## src/rtl/instruction_encoder_pkg.sv

```systemverilog
// Shared opcode constants, format codes, FSM states and immediate limits
// for the RV32I instruction encoder.
package instruction_encoder_pkg;

    // Base RV32I major opcodes
    localparam logic [6:0] OP_LOAD      = 7'b0000011;
    localparam logic [6:0] OP_STORE     = 7'b0100011;
    localparam logic [6:0] OP_BRANCH    = 7'b1100011;
    localparam logic [6:0] OP_JALR      = 7'b1100111;
    localparam logic [6:0] OP_JAL       = 7'b1101111;
    localparam logic [6:0] OP_ARITH_IMM = 7'b0010011;
    localparam logic [6:0] OP_ARITH     = 7'b0110011;
    localparam logic [6:0] OP_LUI       = 7'b0110111;
    localparam logic [6:0] OP_AUIPC     = 7'b0010111;

    // funct3 values that select the shift-immediate layout
    localparam logic [2:0] FUNCT3_SLL = 3'b001;
    localparam logic [2:0] FUNCT3_SRL = 3'b101;

    // addi x0,x0,0 -- emitted in place of any rejected request
    localparam logic [31:0] NOP_INST_DEFAULT = 32'h0000_0013;

    // Legal immediate ranges, as signed 32-bit values
    localparam int signed SHAMT_MIN = 0;
    localparam int signed SHAMT_MAX = 31;
    localparam int signed IMM12_MIN = -2048;
    localparam int signed IMM12_MAX = 2047;
    localparam int signed IMMB_MIN  = -4096;
    localparam int signed IMMB_MAX  = 4094;
    localparam int signed IMMJ_MIN  = -1048576;
    localparam int signed IMMJ_MAX  = 1048574;

    typedef enum logic [2:0] {
        FMT_R,
        FMT_I,
        FMT_SH,
        FMT_S,
        FMT_B,
        FMT_J,
        FMT_U,
        FMT_BAD
    } fmt_e;

    typedef enum logic [1:0] {
        ST_IDLE,
        ST_ENCODE,
        ST_EMIT
    } state_e;

    // Classify a request into its packing format; unknown opcodes give FMT_BAD
    function automatic fmt_e fmt_of(input logic [6:0] opcode, input logic [2:0] funct3);
        fmt_e fmt;
        case (opcode)
            OP_ARITH:     fmt = FMT_R;
            OP_ARITH_IMM: fmt = (funct3 == FUNCT3_SLL || funct3 == FUNCT3_SRL) ? FMT_SH : FMT_I;
            OP_LOAD:      fmt = FMT_I;
            OP_JALR:      fmt = FMT_I;
            OP_STORE:     fmt = FMT_S;
            OP_BRANCH:    fmt = FMT_B;
            OP_JAL:       fmt = FMT_J;
            OP_LUI:       fmt = FMT_U;
            OP_AUIPC:     fmt = FMT_U;
            default:      fmt = FMT_BAD;
        endcase
        return fmt;
    endfunction

endpackage

```

## src/rtl/instruction_encoder_imm_field_packer.sv

```systemverilog
// Scatters a full-width immediate into its format-specific instruction bit
// positions and flags immediates that cannot be represented by that format.
module instruction_encoder_imm_field_packer
    import instruction_encoder_pkg::*;
(
    input  logic [6:0]  opcode_i,
    input  logic [2:0]  funct3_i,
    input  logic [31:0] imm_i,
    output logic [31:0] imm_bits_o,
    output logic        range_err_o
);

    logic signed [31:0] imm_s;
    fmt_e               fmt;

    assign imm_s = $signed(imm_i);
    assign fmt   = fmt_of(opcode_i, funct3_i);

    // Place immediate bits and range-check per format; R-type and unknown opcodes contribute nothing
    always_comb begin
        imm_bits_o  = '0;
        range_err_o = 1'b0;
        case (fmt)
            FMT_SH: begin
                imm_bits_o  = {7'b0, imm_i[4:0], 20'b0};
                range_err_o = (imm_s < SHAMT_MIN) || (imm_s > SHAMT_MAX);
            end
            FMT_I: begin
                imm_bits_o  = {imm_i[11:0], 20'b0};
                range_err_o = (imm_s < IMM12_MIN) || (imm_s > IMM12_MAX);
            end
            FMT_S: begin
                imm_bits_o  = {imm_i[11:5], 13'b0, imm_i[4:0], 7'b0};
                range_err_o = (imm_s < IMM12_MIN) || (imm_s > IMM12_MAX);
            end
            FMT_B: begin
                imm_bits_o  = {imm_i[12], imm_i[10:5], 13'b0, imm_i[4:1], imm_i[11], 7'b0};
                range_err_o = (imm_s < IMMB_MIN) || (imm_s > IMMB_MAX) || imm_i[0];
            end
            FMT_J: begin
                imm_bits_o  = {imm_i[20], imm_i[10:1], imm_i[11], imm_i[19:12], 12'b0};
                range_err_o = (imm_s < IMMJ_MIN) || (imm_s > IMMJ_MAX) || imm_i[0];
            end
            FMT_U: begin
                imm_bits_o  = {imm_i[31:12], 12'b0};
                range_err_o = (imm_i[11:0] != 12'b0);
            end
            default: begin
                imm_bits_o  = '0;
                range_err_o = 1'b0;
            end
        endcase
    end

endmodule

```

## src/rtl/instruction_encoder.sv

```systemverilog
// RV32I instruction encoder: captures a decoded request, builds the 32-bit
// word (or a NOP on rejection) and hands it out tagged with a write address.
module instruction_encoder
    import instruction_encoder_pkg::*;
#(
    parameter logic [31:0] BASE_ADDR = 32'h0000_0000,
    parameter int          ERR_CNT_W = 16,
    parameter logic [31:0] NOP_INST  = NOP_INST_DEFAULT
) (
    input  logic                 clk,
    input  logic                 reset,
    input  logic                 in_valid,
    output logic                 in_ready,
    input  logic [6:0]           in_opcode,
    input  logic [4:0]           in_rd,
    input  logic [4:0]           in_rs1,
    input  logic [4:0]           in_rs2,
    input  logic [2:0]           in_funct3,
    input  logic [6:0]           in_funct7,
    input  logic [31:0]          in_imm,
    output logic                 out_valid,
    input  logic                 out_ready,
    output logic [31:0]          out_inst,
    output logic [31:0]          out_addr,
    output logic                 out_err,
    output logic [ERR_CNT_W-1:0] err_count
);

    state_e state_q, state_d;

    logic [6:0]  opcode_q;
    logic [4:0]  rd_q, rs1_q, rs2_q;
    logic [2:0]  funct3_q;
    logic [6:0]  funct7_q;
    logic [31:0] imm_q;

    logic [31:0]          out_inst_q, out_inst_d;
    logic                 out_err_q, out_err_d;
    logic                 out_valid_q;
    logic [31:0]          out_addr_q;
    logic [ERR_CNT_W-1:0] err_count_q;

    logic capture_en, encode_en, handshake;

    logic [31:0] imm_bits;
    logic        range_err;
    logic [31:0] field_bits;
    fmt_e        fmt;

    // State register
    always_ff @(posedge clk) begin
        if (reset) state_q <= ST_IDLE;
        else       state_q <= state_d;
    end

    // Next-state logic: one pass through ENCODE, then wait in EMIT for the consumer
    always_comb begin
        state_d = state_q;
        case (state_q)
            ST_IDLE:   if (in_valid) state_d = ST_ENCODE;
            ST_ENCODE: state_d = ST_EMIT;
            ST_EMIT:   if (out_valid_q && out_ready) state_d = ST_IDLE;
            default:   state_d = ST_IDLE;
        endcase
    end

    // FSM outputs: handshake and datapath enables decoded from state
    always_comb begin
        in_ready   = (state_q == ST_IDLE);
        capture_en = (state_q == ST_IDLE) && in_valid;
        encode_en  = (state_q == ST_ENCODE);
        handshake  = (state_q == ST_EMIT) && out_valid_q && out_ready;
    end

    // Capture the request fields when accepted; they stay put until the next accept
    always_ff @(posedge clk) begin
        if (reset) begin
            opcode_q <= '0;
            rd_q     <= '0;
            rs1_q    <= '0;
            rs2_q    <= '0;
            funct3_q <= '0;
            funct7_q <= '0;
            imm_q    <= '0;
        end else if (capture_en) begin
            opcode_q <= in_opcode;
            rd_q     <= in_rd;
            rs1_q    <= in_rs1;
            rs2_q    <= in_rs2;
            funct3_q <= in_funct3;
            funct7_q <= in_funct7;
            imm_q    <= in_imm;
        end
    end

    instruction_encoder_imm_field_packer u_packer (
        .opcode_i    (opcode_q),
        .funct3_i    (funct3_q),
        .imm_i       (imm_q),
        .imm_bits_o  (imm_bits),
        .range_err_o (range_err)
    );

    assign fmt = fmt_of(opcode_q, funct3_q);

    // Non-immediate fields for each format; immediate slots are left zero for the packer
    always_comb begin
        field_bits = '0;
        case (fmt)
            FMT_R:   field_bits = {funct7_q, rs2_q, rs1_q, funct3_q, rd_q, opcode_q};
            FMT_SH:  field_bits = {funct7_q, 5'b0, rs1_q, funct3_q, rd_q, opcode_q};
            FMT_I:   field_bits = {12'b0, rs1_q, funct3_q, rd_q, opcode_q};
            FMT_S:   field_bits = {7'b0, rs2_q, rs1_q, funct3_q, 5'b0, opcode_q};
            FMT_B:   field_bits = {7'b0, rs2_q, rs1_q, funct3_q, 5'b0, opcode_q};
            FMT_J:   field_bits = {20'b0, rd_q, opcode_q};
            FMT_U:   field_bits = {20'b0, rd_q, opcode_q};
            default: field_bits = '0;
        endcase
    end

    // Final word: merged fields, or the NOP when the opcode is unknown or the immediate does not fit
    always_comb begin
        out_err_d  = range_err || (fmt == FMT_BAD);
        out_inst_d = out_err_d ? NOP_INST : (field_bits | imm_bits);
    end

    // Output word registers: loaded in ENCODE, held through EMIT backpressure
    always_ff @(posedge clk) begin
        if (reset) begin
            out_inst_q  <= '0;
            out_err_q   <= 1'b0;
            out_valid_q <= 1'b0;
        end else if (encode_en) begin
            out_inst_q  <= out_inst_d;
            out_err_q   <= out_err_d;
            out_valid_q <= 1'b1;
        end else if (handshake) begin
            out_valid_q <= 1'b0;
        end
    end

    // Write address advances on every consumed slot, including NOP slots
    always_ff @(posedge clk) begin
        if (reset)          out_addr_q <= BASE_ADDR;
        else if (handshake) out_addr_q <= out_addr_q + 32'd4;
    end

    // Saturating count of rejected requests, bumped as the word enters EMIT
    always_ff @(posedge clk) begin
        if (reset)
            err_count_q <= '0;
        else if (encode_en && out_err_d && !(&err_count_q))
            err_count_q <= err_count_q + ERR_CNT_W'(1);
    end

    assign out_valid = out_valid_q;
    assign out_inst  = out_inst_q;
    assign out_err   = out_err_q;
    assign out_addr  = out_addr_q;
    assign err_count = err_count_q;

endmodule

```

## config.mk

```make
export PLATFORM = asap7
export DESIGN_NAME = instruction_encoder
export DESIGN_NICKNAME = d
export VERILOG_FILES = /design/src/rtl/instruction_encoder_pkg.sv /design/src/rtl/instruction_encoder_imm_field_packer.sv /design/src/rtl/instruction_encoder.sv
export SDC_FILE = /design/constraint.sdc
export NUM_CORES = 1
export LEC_CHECK = 0
export CORE_UTILIZATION = 38
export CORNER = BC
export DETAILED_ROUTE_END_ITERATION = 12
export DONT_BUFFER_PORTS = 1
export SYNTH_ARGS = -nofsm -noshare
export SYNTH_HDL_FRONTEND = slang
export SYNTH_HIERARCHICAL = 1
export SYNTH_MINIMUM_KEEP_SIZE = 0
export SYNTH_SLANG_ARGS = --single-unit
```

## constraint.sdc

```tcl
# times in ps, capacitances in fF
create_clock -name clk -period 850 [get_ports clk]
set_input_delay 127.5 -clock clk [delete_from_list [all_inputs] [get_ports clk]]
set_output_delay 127.5 -clock clk [all_outputs]
set_load 2 [all_outputs]
```

==> results of run 1 <==
## metrics by stage
stage          total power [µW]  utilization [%]  hold slack [ps]  instance area, µm²  cells
2_1_floorplan             355.6                -            34.35               102.1    829
3_3_place_gp              358.1            38.61            35.20               102.0    899
4_1_cts                   655.7            41.11            35.66               108.6    931
5_1_grt                   667.8            41.11            36.43               108.6    931
6_report                  653.4            41.11            35.48               108.6    931
3_5_place_dp              358.3            38.61            35.37               102.0    899
## critical path: stages (launching register included)
cell	delay, ps
DFFHQNx1	50
INVx1	39
INVx1	18
AND5x1	38
OA21x2	22
AO21x1	15
AO221x2	36
OR2x2	26
OR3x1	55
OAI22x1	21
## power groups by stage
stage | Combinational, µW | Sequential (µW) | Clock, µW
5_1_grt | 75.1 | 280 | 313
4_1_cts | 71.4 | 279 | 305
2_1_floorplan | 69.0 | 287 | 0
3_5_place_dp | 71.0 | 287 | 0
3_3_place_gp | 70.9 | 287 | 0
6_report | 71.5 | 279 | 303
## flip-flops by register name (all words and copies together), names as in the netlist, 5 cells and up
signal,flops
rd_q,5
out_addr,30
err_count,16
funct7_q,7
rs2_q,5
out_inst,31
opcode_q,7
imm_q,32
rs1_q,5
## layout make-up
cell class	instances	area (µm²)	area share, %
clock buffer	23	5.263	4.846
clock inverter	9	1.327	1.222
inverter	157	6.882	6.336
multi-input combinational	468	48.87	45.00
sequential	145	42.28	38.93
tap	120	3.499	3.222
tie	7	0.3062	0.2819
timing repair buffer	2	0.1750	0.1611
## worst max-delay path by stage
stage                      startpoint            to  slack [ps]  cells past startpoint
final                     opcode_q[6]  out_inst[14]         501                      9
after global routing      opcode_q[6]  out_inst[14]         490                      9
after CTS                 opcode_q[6]  out_inst[15]         505                      9
after detailed placement    out_ready  out_addr[23]         503                      6
after global placement      out_ready  out_addr[23]         505                      6
after floorplan             out_ready  out_addr[18]         532                      7
## routing by layer
metal	global-route usage, %	wire (µm)	vias to the layer above
M1	-	-	2745
M2	17.00	864	3696
M5	2.495	89	0
M7	0	0	-
M6	0	0	0
M4	4.899	268	85
M3	14.02	960	368
==> metrics.md, run 1 <==
| Metric | Value |
|---|---|
| Outcome | `finished, final reports clean` |
| RSZ-0062 raised after global routing | `false` |
| Hold Path End | `out_inst[13]` |
| Number of global-route vias before repair | `6355` |
| Worst-Margin Slew | `234.4 ps` |
| IO Pins | `151` |
| Max cap viols | `0` |
| Worst hold path stage count | `1` |
| Crit end category | `flop` |
| Leak Pwr | `0.06647 µW` |
| TritonCTS Buffers | `17` |
| HP Start | `out_inst[13]` |
| Port bufs | `0` |
| Clock-pin transition on the worst setup and hold timing paths | `13 ps` |
| CP Max Fanout | `14` |
| Flop pwr share | `42.7%` |
| All-layer global routing usage | `7.750%` |
| Switching share of power | `24.85%` |
| Req. time, crit path | `899 ps` |
| Routed WL | `2183 µm` |
| Most frequent cells in the layout | `INVx1 (156), DFFHQNx1 (145), AO21x1 (87)` |
| Switching pwr | `162.4 µW` |
| Max Slew Vio Count | `0` |
| Total global routing overflow | `0` |
| Min-delay worst type | `reg2reg` |
| Syn. warnings | `33` |
| WP data arrival | `398 ps` |
| Endpoints failing setup | `0` |
| Skew-Pair Late Insertion Delay | `66 ps` |
| DR DRC count | `0` |
| FF-to-FF End | `out_inst[14]` |
| Max_slew headroom | `26.75%` |
| Crit path launch type | `flop` |
| PnR worst setup slack | `500.7 ps` |
| DRT Pass-1 Iters | `4` |
| First-pass GRT wire length | `3369 µm` |
| Total number of vias | `6894` |
| Clock power frac | `46.3%` |
| Antenna cells | `0` |
| Die area | `337.5 µm²` |
| Tcrit/Tclk final | `41.09%` |
| Initial core utilization | `38.55%` |
| Cts repair resizes | `0` |
| H-tree depth | `4` |
| Maximum VDD drop | `1.904 mV` |
| R2R setup slack | `501 ps` |
| Clock skew | `6.755 ps` |
| Initial DRC count | `179` |
| Core ar. | `264.2 µm²` |
| Pwr dens | `6016 nW/µm²` |
| # Post-CTS Setup Buffers | `0` |
| Sink Count | `145` |
| Die Y | `18.37 µm` |
| Share of cells above drive strength 1 | `26.14%` |
| Worst reg2reg path depth | `9` |
| Critical path type | `reg2reg` |
| Clock Tree Root | `BUFx4` |
| Internal cell power | `490.9 µW` |
| Setup TNS | `0 ps` |
| # fillers | `1292` |
| Largest net degree at the start of global routing | `75` |
| Final nets | `866` |
| Avg Cell Area, Syn | `0.1236 µm²` |
| Mapped Cells | `824` |
| Post-DP HPWL | `1580 µm` |
| Vias/cell | `7.405` |
| # hold bufs at CTS | `0` |
| Site Rows | `60` |
| Combinational power share | `10.9%` |
| CTS tree | `done` |
| Post-Synthesis Cell Area | `101.9 µm²` |
| Layout area overhead | `6.627%` |
| CTS Buffer Depth | `2` |
| Fmax | `2863 MHz` |
| Most common cell after layout, fill and taps aside | `INVx1` |
| Die width | `18.37 µm` |
| Fin crit period | `349.3 ps` |
| WL/cell | `2.345 µm` |
| Final hold vios | `0` |
| DRT antenna net count | `0` |
| Pre-CTS setup slack | `502.7 ps` |
| Start of the worst register-to-register path | `opcode_q[6]` |
| GPL Wtd Cong | `0.5450` |
(Power assumes the default switching activity.)
==> run 2: changes to the inputs <==
- ABC_AREA: not set -> 1
- clock period: 850 -> 320 ps (I/O delays scaled with it)
==> metrics.md, run 2 <==
| Metric | Value |
|---|---|
| Max cap viols | `0 (unchanged)` |
| GPL Wtd Cong | `0.5627 (+3.2%)` |
| Max Slew Vio Count | `0 (unchanged)` |
| First-pass GRT wire length | `4164 µm (+24%)` |
| M4 routed WL | `243 µm (-9.3%)` |
| Hold_ws | `7.500 ps (-27.98 ps)` |
| Layout area overhead | `14.54%` |
| Share of cells above drive strength 1 | `32.04% (+5.9 points)` |
| Crit path launch type | `flop` |
| Die width | `19.79 µm (+7.7%)` |
| Final hold vios | `0 (unchanged)` |
| Delay-heaviest family, CP | `simple AND/OR/NAND/NOR gates` |
| RSZ-0062 raised after global routing | `false` |
| Most frequent CP cell | `NOR2x1` |
| Setup TNS | `0 ps (unchanged)` |
| Clock skew | `5.182 ps (-1.573 ps)` |
| Cell Chain, Critical Path | `INVx2 > INVx1 > NAND3x1 > NOR3x1 > NOR2x1 > NAND2x1 > INVx1 > NOR2x1 > NOR2x1 > NAND2x1 > INVx1 > NAND2x2 > NOR2x1 > BUFx6f > OAI21x1 > AOI21x1` |
| Syn. warnings | `33 (unchanged)` |
| Tcrit/Tclk final | `93.96% (+53 points)` |
| CP Max Fanout | `23 (+9)` |
| Site Rows | `65 (+8.3%)` |
| Worst path max stage delay | `50 ps (-6 ps)` |
| Antenna cells | `0 (unchanged)` |
| Fin crit period | `300.7 ps (-48.62 ps)` |
| Clock Tree Root | `BUFx4` |
| Routed WL | `2694 µm (+23%)` |
| Outcome | `finished, final reports clean` |
| Endpoints failing setup | `0 (unchanged)` |
| Die area | `391.4 µm² (+16%)` |
| Crit end category | `flop` |
| Sink Count | `145 (unchanged)` |
| Worst-Margin Slew | `173.1 ps (-61.34 ps)` |
| Total number of vias | `8392 (+22%)` |
| Critical path type | `reg2reg` |
| Total global routing overflow | `0 (unchanged)` |
| WL/cell | `2.128 µm (-9.2%)` |
| All-layer global routing usage | `8.568% (+0.82 points)` |
| Placed cell count | `1098 (+22%)` |
| Initial core utilization | `38.67% (+0.11 points)` |
| DRT Pass-1 Iters | `5 (+1)` |
| Largest net degree at the start of global routing | `53 (-29%)` |
| WP buf/inv | `5 (+3)` |
| M2 wire length | `1037 µm (+20%)` |
| WP data arrival | `348 ps (-50 ps)` |
| Pwr dens | `13270 nW/µm² (+120%)` |
| Largest Register | `imm_q` |
| Most common cell after layout, fill and taps aside | `INVx1` |
| TritonCTS Buffers | `17 (unchanged)` |
| Skew-Pair Late Insertion Delay | `65 ps (about the same)` |
| Port bufs | `0 (unchanged)` |
| Final nets | `1192 (+38%)` |
| Finished Layout Cells | `1266 (+36%)` |
| Avg Cell Area, Syn | `0.1196 µm² (-3.2%)` |
| Most frequent cells in the layout | `INVx1 (187), DFFHQNx1 (145), BUFx2 (137)` |
| Vias/cell | `6.629 (-10%)` |
| Cts repair resizes | `0 (unchanged)` |
| Leak Pwr | `0.08274 µW (+24%)` |
| Die Y | `19.79 µm (+7.7%)` |
| Mapped Cells | `1005 (+22%)` |
| Post-DP HPWL | `1920 µm (+22%)` |
| Req. time, crit path | `367 ps (-531 ps)` |
| Number of global-route vias before repair | `8107 (+28%)` |
| Post-Synthesis Cell Area | `120.2 µm² (+18%)` |
| Maximum VDD drop | `4.302 mV (+130%)` |
| Core ar. | `310.8 µm² (+18%)` |
| Clock-pin transition on the worst setup and hold timing paths | `13 ps (about the same)` |
| CTS tree | `done` |
| CP max-delay cell | `DFFHQNx1` |
| DR DRC count | `0 (unchanged)` |
| Max_slew headroom | `45.92% (+19 points)` |
| DRT antenna net count | `0 (unchanged)` |
| Overall Power | `1827 µW (+180%)` |
| H-tree depth | `4 (unchanged)` |
| Largest register FFs | `32 (unchanged)` |
| WL M3 | `1312 µm (+37%)` |
| Initial DRC count | `140 (-22%)` |
| IO Pins | `151 (unchanged)` |
| CTS Buffer Depth | `2 (unchanged)` |
| Fmax | `3326 MHz (+16%)` |
| Min-delay worst type | `in2reg` |
run 2: power breakdown:
group | leakage, µW | switching [µW] | internal [µW]
Clock | 0.00581 | 296 | 504
Sequential | 0.0236 | 21.5 | 727
Combinational | 0.0533 | 154 | 125
Total | 0.0827 | 472 | 1360
run 2: layout make-up:
cell class | count | area [µm²]
flip-flops and latches | 145 | 42.28
tie cells | 7 | 0.3062
well taps | 130 | 3.791
inverters | 196 | 8.777
clock inverters | 6 | 1.006
repair buffers | 150 | 11.33
fillers | 1619 | 173.2
multi-input cells | 607 | 64.66
clock buffers | 25 | 5.526
run 2: final timing paths:
check / slack, ps / cells after the start / startpoint / endpoint
min: 8 / 3 / in_valid / state_q[0]
max: 19 / 16 / opcode_q[6] / out_inst[11]
max reg2reg: 19 / 16 / opcode_q[6] / out_inst[11]
min reg2reg: 37 / 1 / out_addr[27] / out_addr[27]
run 2: layer usage:
layer	vias up	GRT usage, %	share of wire, %
M1	3407	-	-
M2	4543	18.26	38
M3	345	17.28	49
M4	97	3.676	9.0
M5	0	2.560	3.7
M6	0	0	0
M7	-	0	0
run 2: worst register-to-register path, delay by kind of cell, from the launching register on:
family	cells	stage delay, ps
buffers and inverters	5	83
DFF	1	50
AOI/OAI and AO/OA	2	32
and+or+nand+nor	9	120
run 2: timing repair:
action | in CTS | in global routing
hold buffers | 135 | 0
setup buffers | 0 | 2
setup endpoints to repair | 0 | 3
endpoints found under the hold margin | 91 | 0
run 2: metrics by stage:
step           instance area, µm²  setup slack, ps  utilization, %
2_1_floorplan               120.4            17.47               -
3_3_place_gp                121.1            17.03           38.97
3_5_place_dp                121.1            12.39           38.97
4_1_cts                     137.5            12.83           44.24
5_1_grt                     137.7            5.297           44.29
6_report                    137.7            19.33           44.29
==> run 3: changes to the inputs <==
- SYNTH_HIERARCHICAL: 1 -> not set
- SYNTH_MINIMUM_KEEP_SIZE: 0 -> not set
==> metrics.md, run 3 <==
| Metric | Value |
|---|---|
| Outcome | `finished, final reports clean` |
| Cell taking the most area after synthesis | `DFFHQNx1` |
| Fmax | `3538 MHz (+6.4%)` |
| Pwr dens | `13680 nW/µm² (+3.1%)` |
| Fin crit period | `282.6 ps (-18.04 ps)` |
| Initial core utilization | `38.53% (-0.13 points)` |
| Simple-Gate Fraction of Synth Area | `22.23%` |
| Final nets | `1124 (-5.7%)` |
| Async SR Flop Fraction | `0%` |
| Syn. warnings | `1 (-97%)` |
| Routed WL | `2581 µm (-4.2%)` |
| Tcrit/Tclk final | `88.32% (-5.6 points)` |
| WP data arrival | `340 ps (-8 ps)` |
| Switching share of power | `25.14% (-0.70 points)` |
| Core ar. | `300.5 µm² (-3.3%)` |
| Largest net degree at the start of global routing | `39 (-26%)` |
| Max cap viols | `0 (unchanged)` |
| DRT Pass-1 Iters | `3 (-2)` |
| Layout area overhead | `15.60%` |
| Max_slew headroom | `51.68% (+5.8 points)` |
| Register Area | `42.28 µm² (unchanged)` |
| Ranking of synthesized cells by area | `DFFHQNx1 (37%), OA21x2 (10%), AOI21x1 (8.8%)` |
| Skew-Pair Late Insertion Delay | `64 ps (-2 ps)` |
| Sequential area share after synthesis | `36.52%` |
| Total number of vias | `8228 (-2.0%)` |
| Crit end category | `flop` |
| Die area | `378.5 µm² (-3.3%)` |
| WL/cell | `2.158 µm (+1.4%)` |
| Avg Cell Area, Syn | `0.1245 µm² (+4.1%)` |
| TritonCTS Buffers | `17 (unchanged)` |
| Fin util | `44.55% (+0.25 points)` |
| First-pass GRT wire length | `4035 µm (-3.1%)` |
| Initial DRC count | `177 (+26%)` |
| CP max-delay cell | `DFFHQNx1` |
| Setup TNS | `0 ps (unchanged)` |
| #FFs+latches synth | `145` |
| CP Max Fanout | `10 (-57%)` |
| Die width | `19.46 µm (-1.7%)` |
| Worst path max stage delay | `50 ps (about the same)` |
| Clock skew | `5.053 ps (-0.1292 ps)` |
| RSZ-0062 raised after global routing | `false` |
| Largest register FFs | `32 (unchanged)` |
| Port bufs | `0 (unchanged)` |
| Endpoints failing setup | `0 (unchanged)` |
| Finished Cell Area | `133.8 µm² (-2.8%)` |
| Vias/cell | `6.880 (+3.8%)` |
| Largest Register | `imm_q` |
| Overall Power | `1831 µW (+0.20%)` |
| Clock-pin transition on the worst setup and hold timing paths | `12 ps (about the same)` |
| CTS tree | `done` |
| Max Slew Vio Count | `0 (unchanged)` |
| Internal cell power | `1371 µW (+1.1%)` |
| Final hold vios | `0 (unchanged)` |
| Xor and xnor area share after synthesis | `2.216%` |
| Worst reg2reg path depth | `14 (-2)` |
| Synth cell types | `34` |
| Combinational power share | `13.6% (-1.7 points)` |
| All-layer global routing usage | `8.411% (-0.16 points)` |
| Crit path launch type | `flop` |
| Die Y | `19.46 µm (-1.7%)` |
| Top post-synthesis cells by count | `DFFHQNx1 (145), INVx1 (137), OA21x2 (119)` |
| Busiest layer in global routing | `M2` |
| Maximum VDD drop | `3.883 mV (-9.7%)` |
| Site Rows | `64 (-1.5%)` |
| Start of the worst register-to-register path | `opcode_q[6]` |
| DP Area | `117.6 µm² (-2.9%)` |
| R2R setup slack | `37 ps (+18 ps)` |
| Post-Synthesis Cell Area | `115.8 µm² (-3.7%)` |
| M2 Resource Use GR | `19.26% (+1.0 points)` |
| Clock power frac | `45.1% (+1.3 points)` |
| Critical path type | `reg2reg` |
| Switching pwr | `460.2 µW (-2.5%)` |
| HP Start | `out_ready` |
| Req. time, crit path | `378 ps (+10 ps)` |
| Worst-Margin Slew | `154.6 ps (-18.42 ps)` |
| CTS Buffer Depth | `2 (unchanged)` |
| Antenna cells | `0 (unchanged)` |
| Cell with the most instances after synthesis | `DFFHQNx1` |
| Number of global-route vias before repair | `7874 (-2.9%)` |
| Share of cells above drive strength 1 | `38.01% (+6.0 points)` |
| H-tree depth | `4 (unchanged)` |
| Min-delay worst type | `in2reg` |
| Multi-input logic area | `63.31 µm² (-2.1%)` |
| Largest family of logic cells by synthesized area | `compound AO/OA/AOI/OAI gates` |
| Sink Count | `145 (unchanged)` |
| Top cell type's share of synthesized area | `36.52%` |
| DR DRC count | `0 (unchanged)` |
| Mapped Cells | `930 (-7.5%)` |
| IO Pins | `151 (unchanged)` |
| Hold Path End | `state_q[1]` |
| Total global routing overflow | `0 (unchanged)` |
| Worst hold path stage count | `3 (unchanged)` |
| Most frequent cells in the layout | `DFFHQNx1 (145), INVx1 (136), BUFx2 (136)` |
| Grt M3 use | `16.13% (-1.2 points)` |
| Most common cell after layout, fill and taps aside | `DFFHQNx1` |
| Most used DFF post-synth | `DFFHQNx1` |
| Adder-cell area share of the yosys netlist | `0%` |
| FF-to-FF End | `err_count[9]` |
| GR Util M4 | `3.299% (-0.38 points)` |
| Cell Chain, Critical Path | `INVx3 > NOR2x1 > INVx1 > NOR2x2 > INVx2 > NAND2x2 > INVx1 > AOI21x1 > OAI21x1 > OAI21x1 > NOR2x2 > BUFx3 > NAND2x2 > AOI21x1` |
| # fillers | `1568 (-3.2%)` |
| Clock Tree Root | `BUFx4` |
| DRT antenna net count | `0 (unchanged)` |
| Compound-gate portion of the synthesized area | `30.24%` |
| Leak Pwr | `0.08276 µW (about the same)` |
| Cts repair resizes | `0 (unchanged)` |
| GPL Wtd Cong | `0.5537 (-1.6%)` |
| Flop pwr share | `41.3% (+0.4 points)` |
| Post-DP HPWL | `1847 µm (-3.8%)` |
==> run 3: power by group through the flow <==
stage	logic (µW)	clock network [µW]	registers [µW]
floorplan	184	0	774
detailed placement	187	0	778
CTS	249	834	757
global placement	187	0	778
global route	260	852	758
finish	249	826	756
==> run 3: kinds of logic (layout without fill, tap and decap cells) <==
group / count (synthesis) / in the layout
compound gates: 323 / 323
buf+inv: 192 / 329
flops: 145 / 145
other cells: 1 / 2
xor+xnor: 16 / 16
simple gates: 253 / 253
==> run 3: worst max path at each step <==
| stage | to | start | depth (start not counted) |
|---|---|---|---|
| 2_1_floorplan | err_count[7] | opcode_q[4] | 15 |
| 3_3_place_gp | err_count[9] | opcode_q[4] | 15 |
| 3_5_place_dp | err_count[7] | opcode_q[6] | 14 |
| 4_1_cts | err_count[8] | opcode_q[4] | 16 |
| 5_1_grt | err_count[11] | err_count[0] | 11 |
| 6_report | err_count[9] | opcode_q[6] | 14 |
==> run 3: layer usage <==
layer | vias up | routed length, µm
M7 | - | 0
M6 | 0 | 0
M5 | 0 | 87
M4 | 97 | 200
M3 | 375 | 1201
M2 | 4460 | 1091
M1 | 3296 | -
==> run 3: through the flow <==
step / cells / setup WS [ps] / hold slack [ps]
2_1_floorplan: 931 / 39.42 / 37.47
3_3_place_gp: 1029 / 39.71 / 38.89
3_5_place_dp: 1029 / 35.82 / 39.43
4_1_cts: 1196 / 36.83 / 2.436
5_1_grt: 1196 / 24.28 / 1.742
6_report: 1196 / 37.37 / 6.033
==> run 3: cell type report <==
type	instances	area share, %
clock buffer	24	4.259
clock inverter	7	0.4575
inverter	146	4.913
multi-input combinational	592	47.30
sequential	145	31.59
tap	128	2.789
tie	2	0.06536
timing repair buffer	152	8.628
==> run 3: worst max-delay path, delay by kind of cell (launching register included) <==
kind                   cells  cell delay (ps)
AO/OA/AOI/OAI              4               51
buffers and inverters      5               84
flip-flops                 1               50
AND/OR/NAND/NOR            5               86
==> run 3: repair_timing <==
item                                   4_1_cts  5_1_grt
endpoints found under the hold margin       86        0
hold buffers                               136        0
setup buffers                                0        0
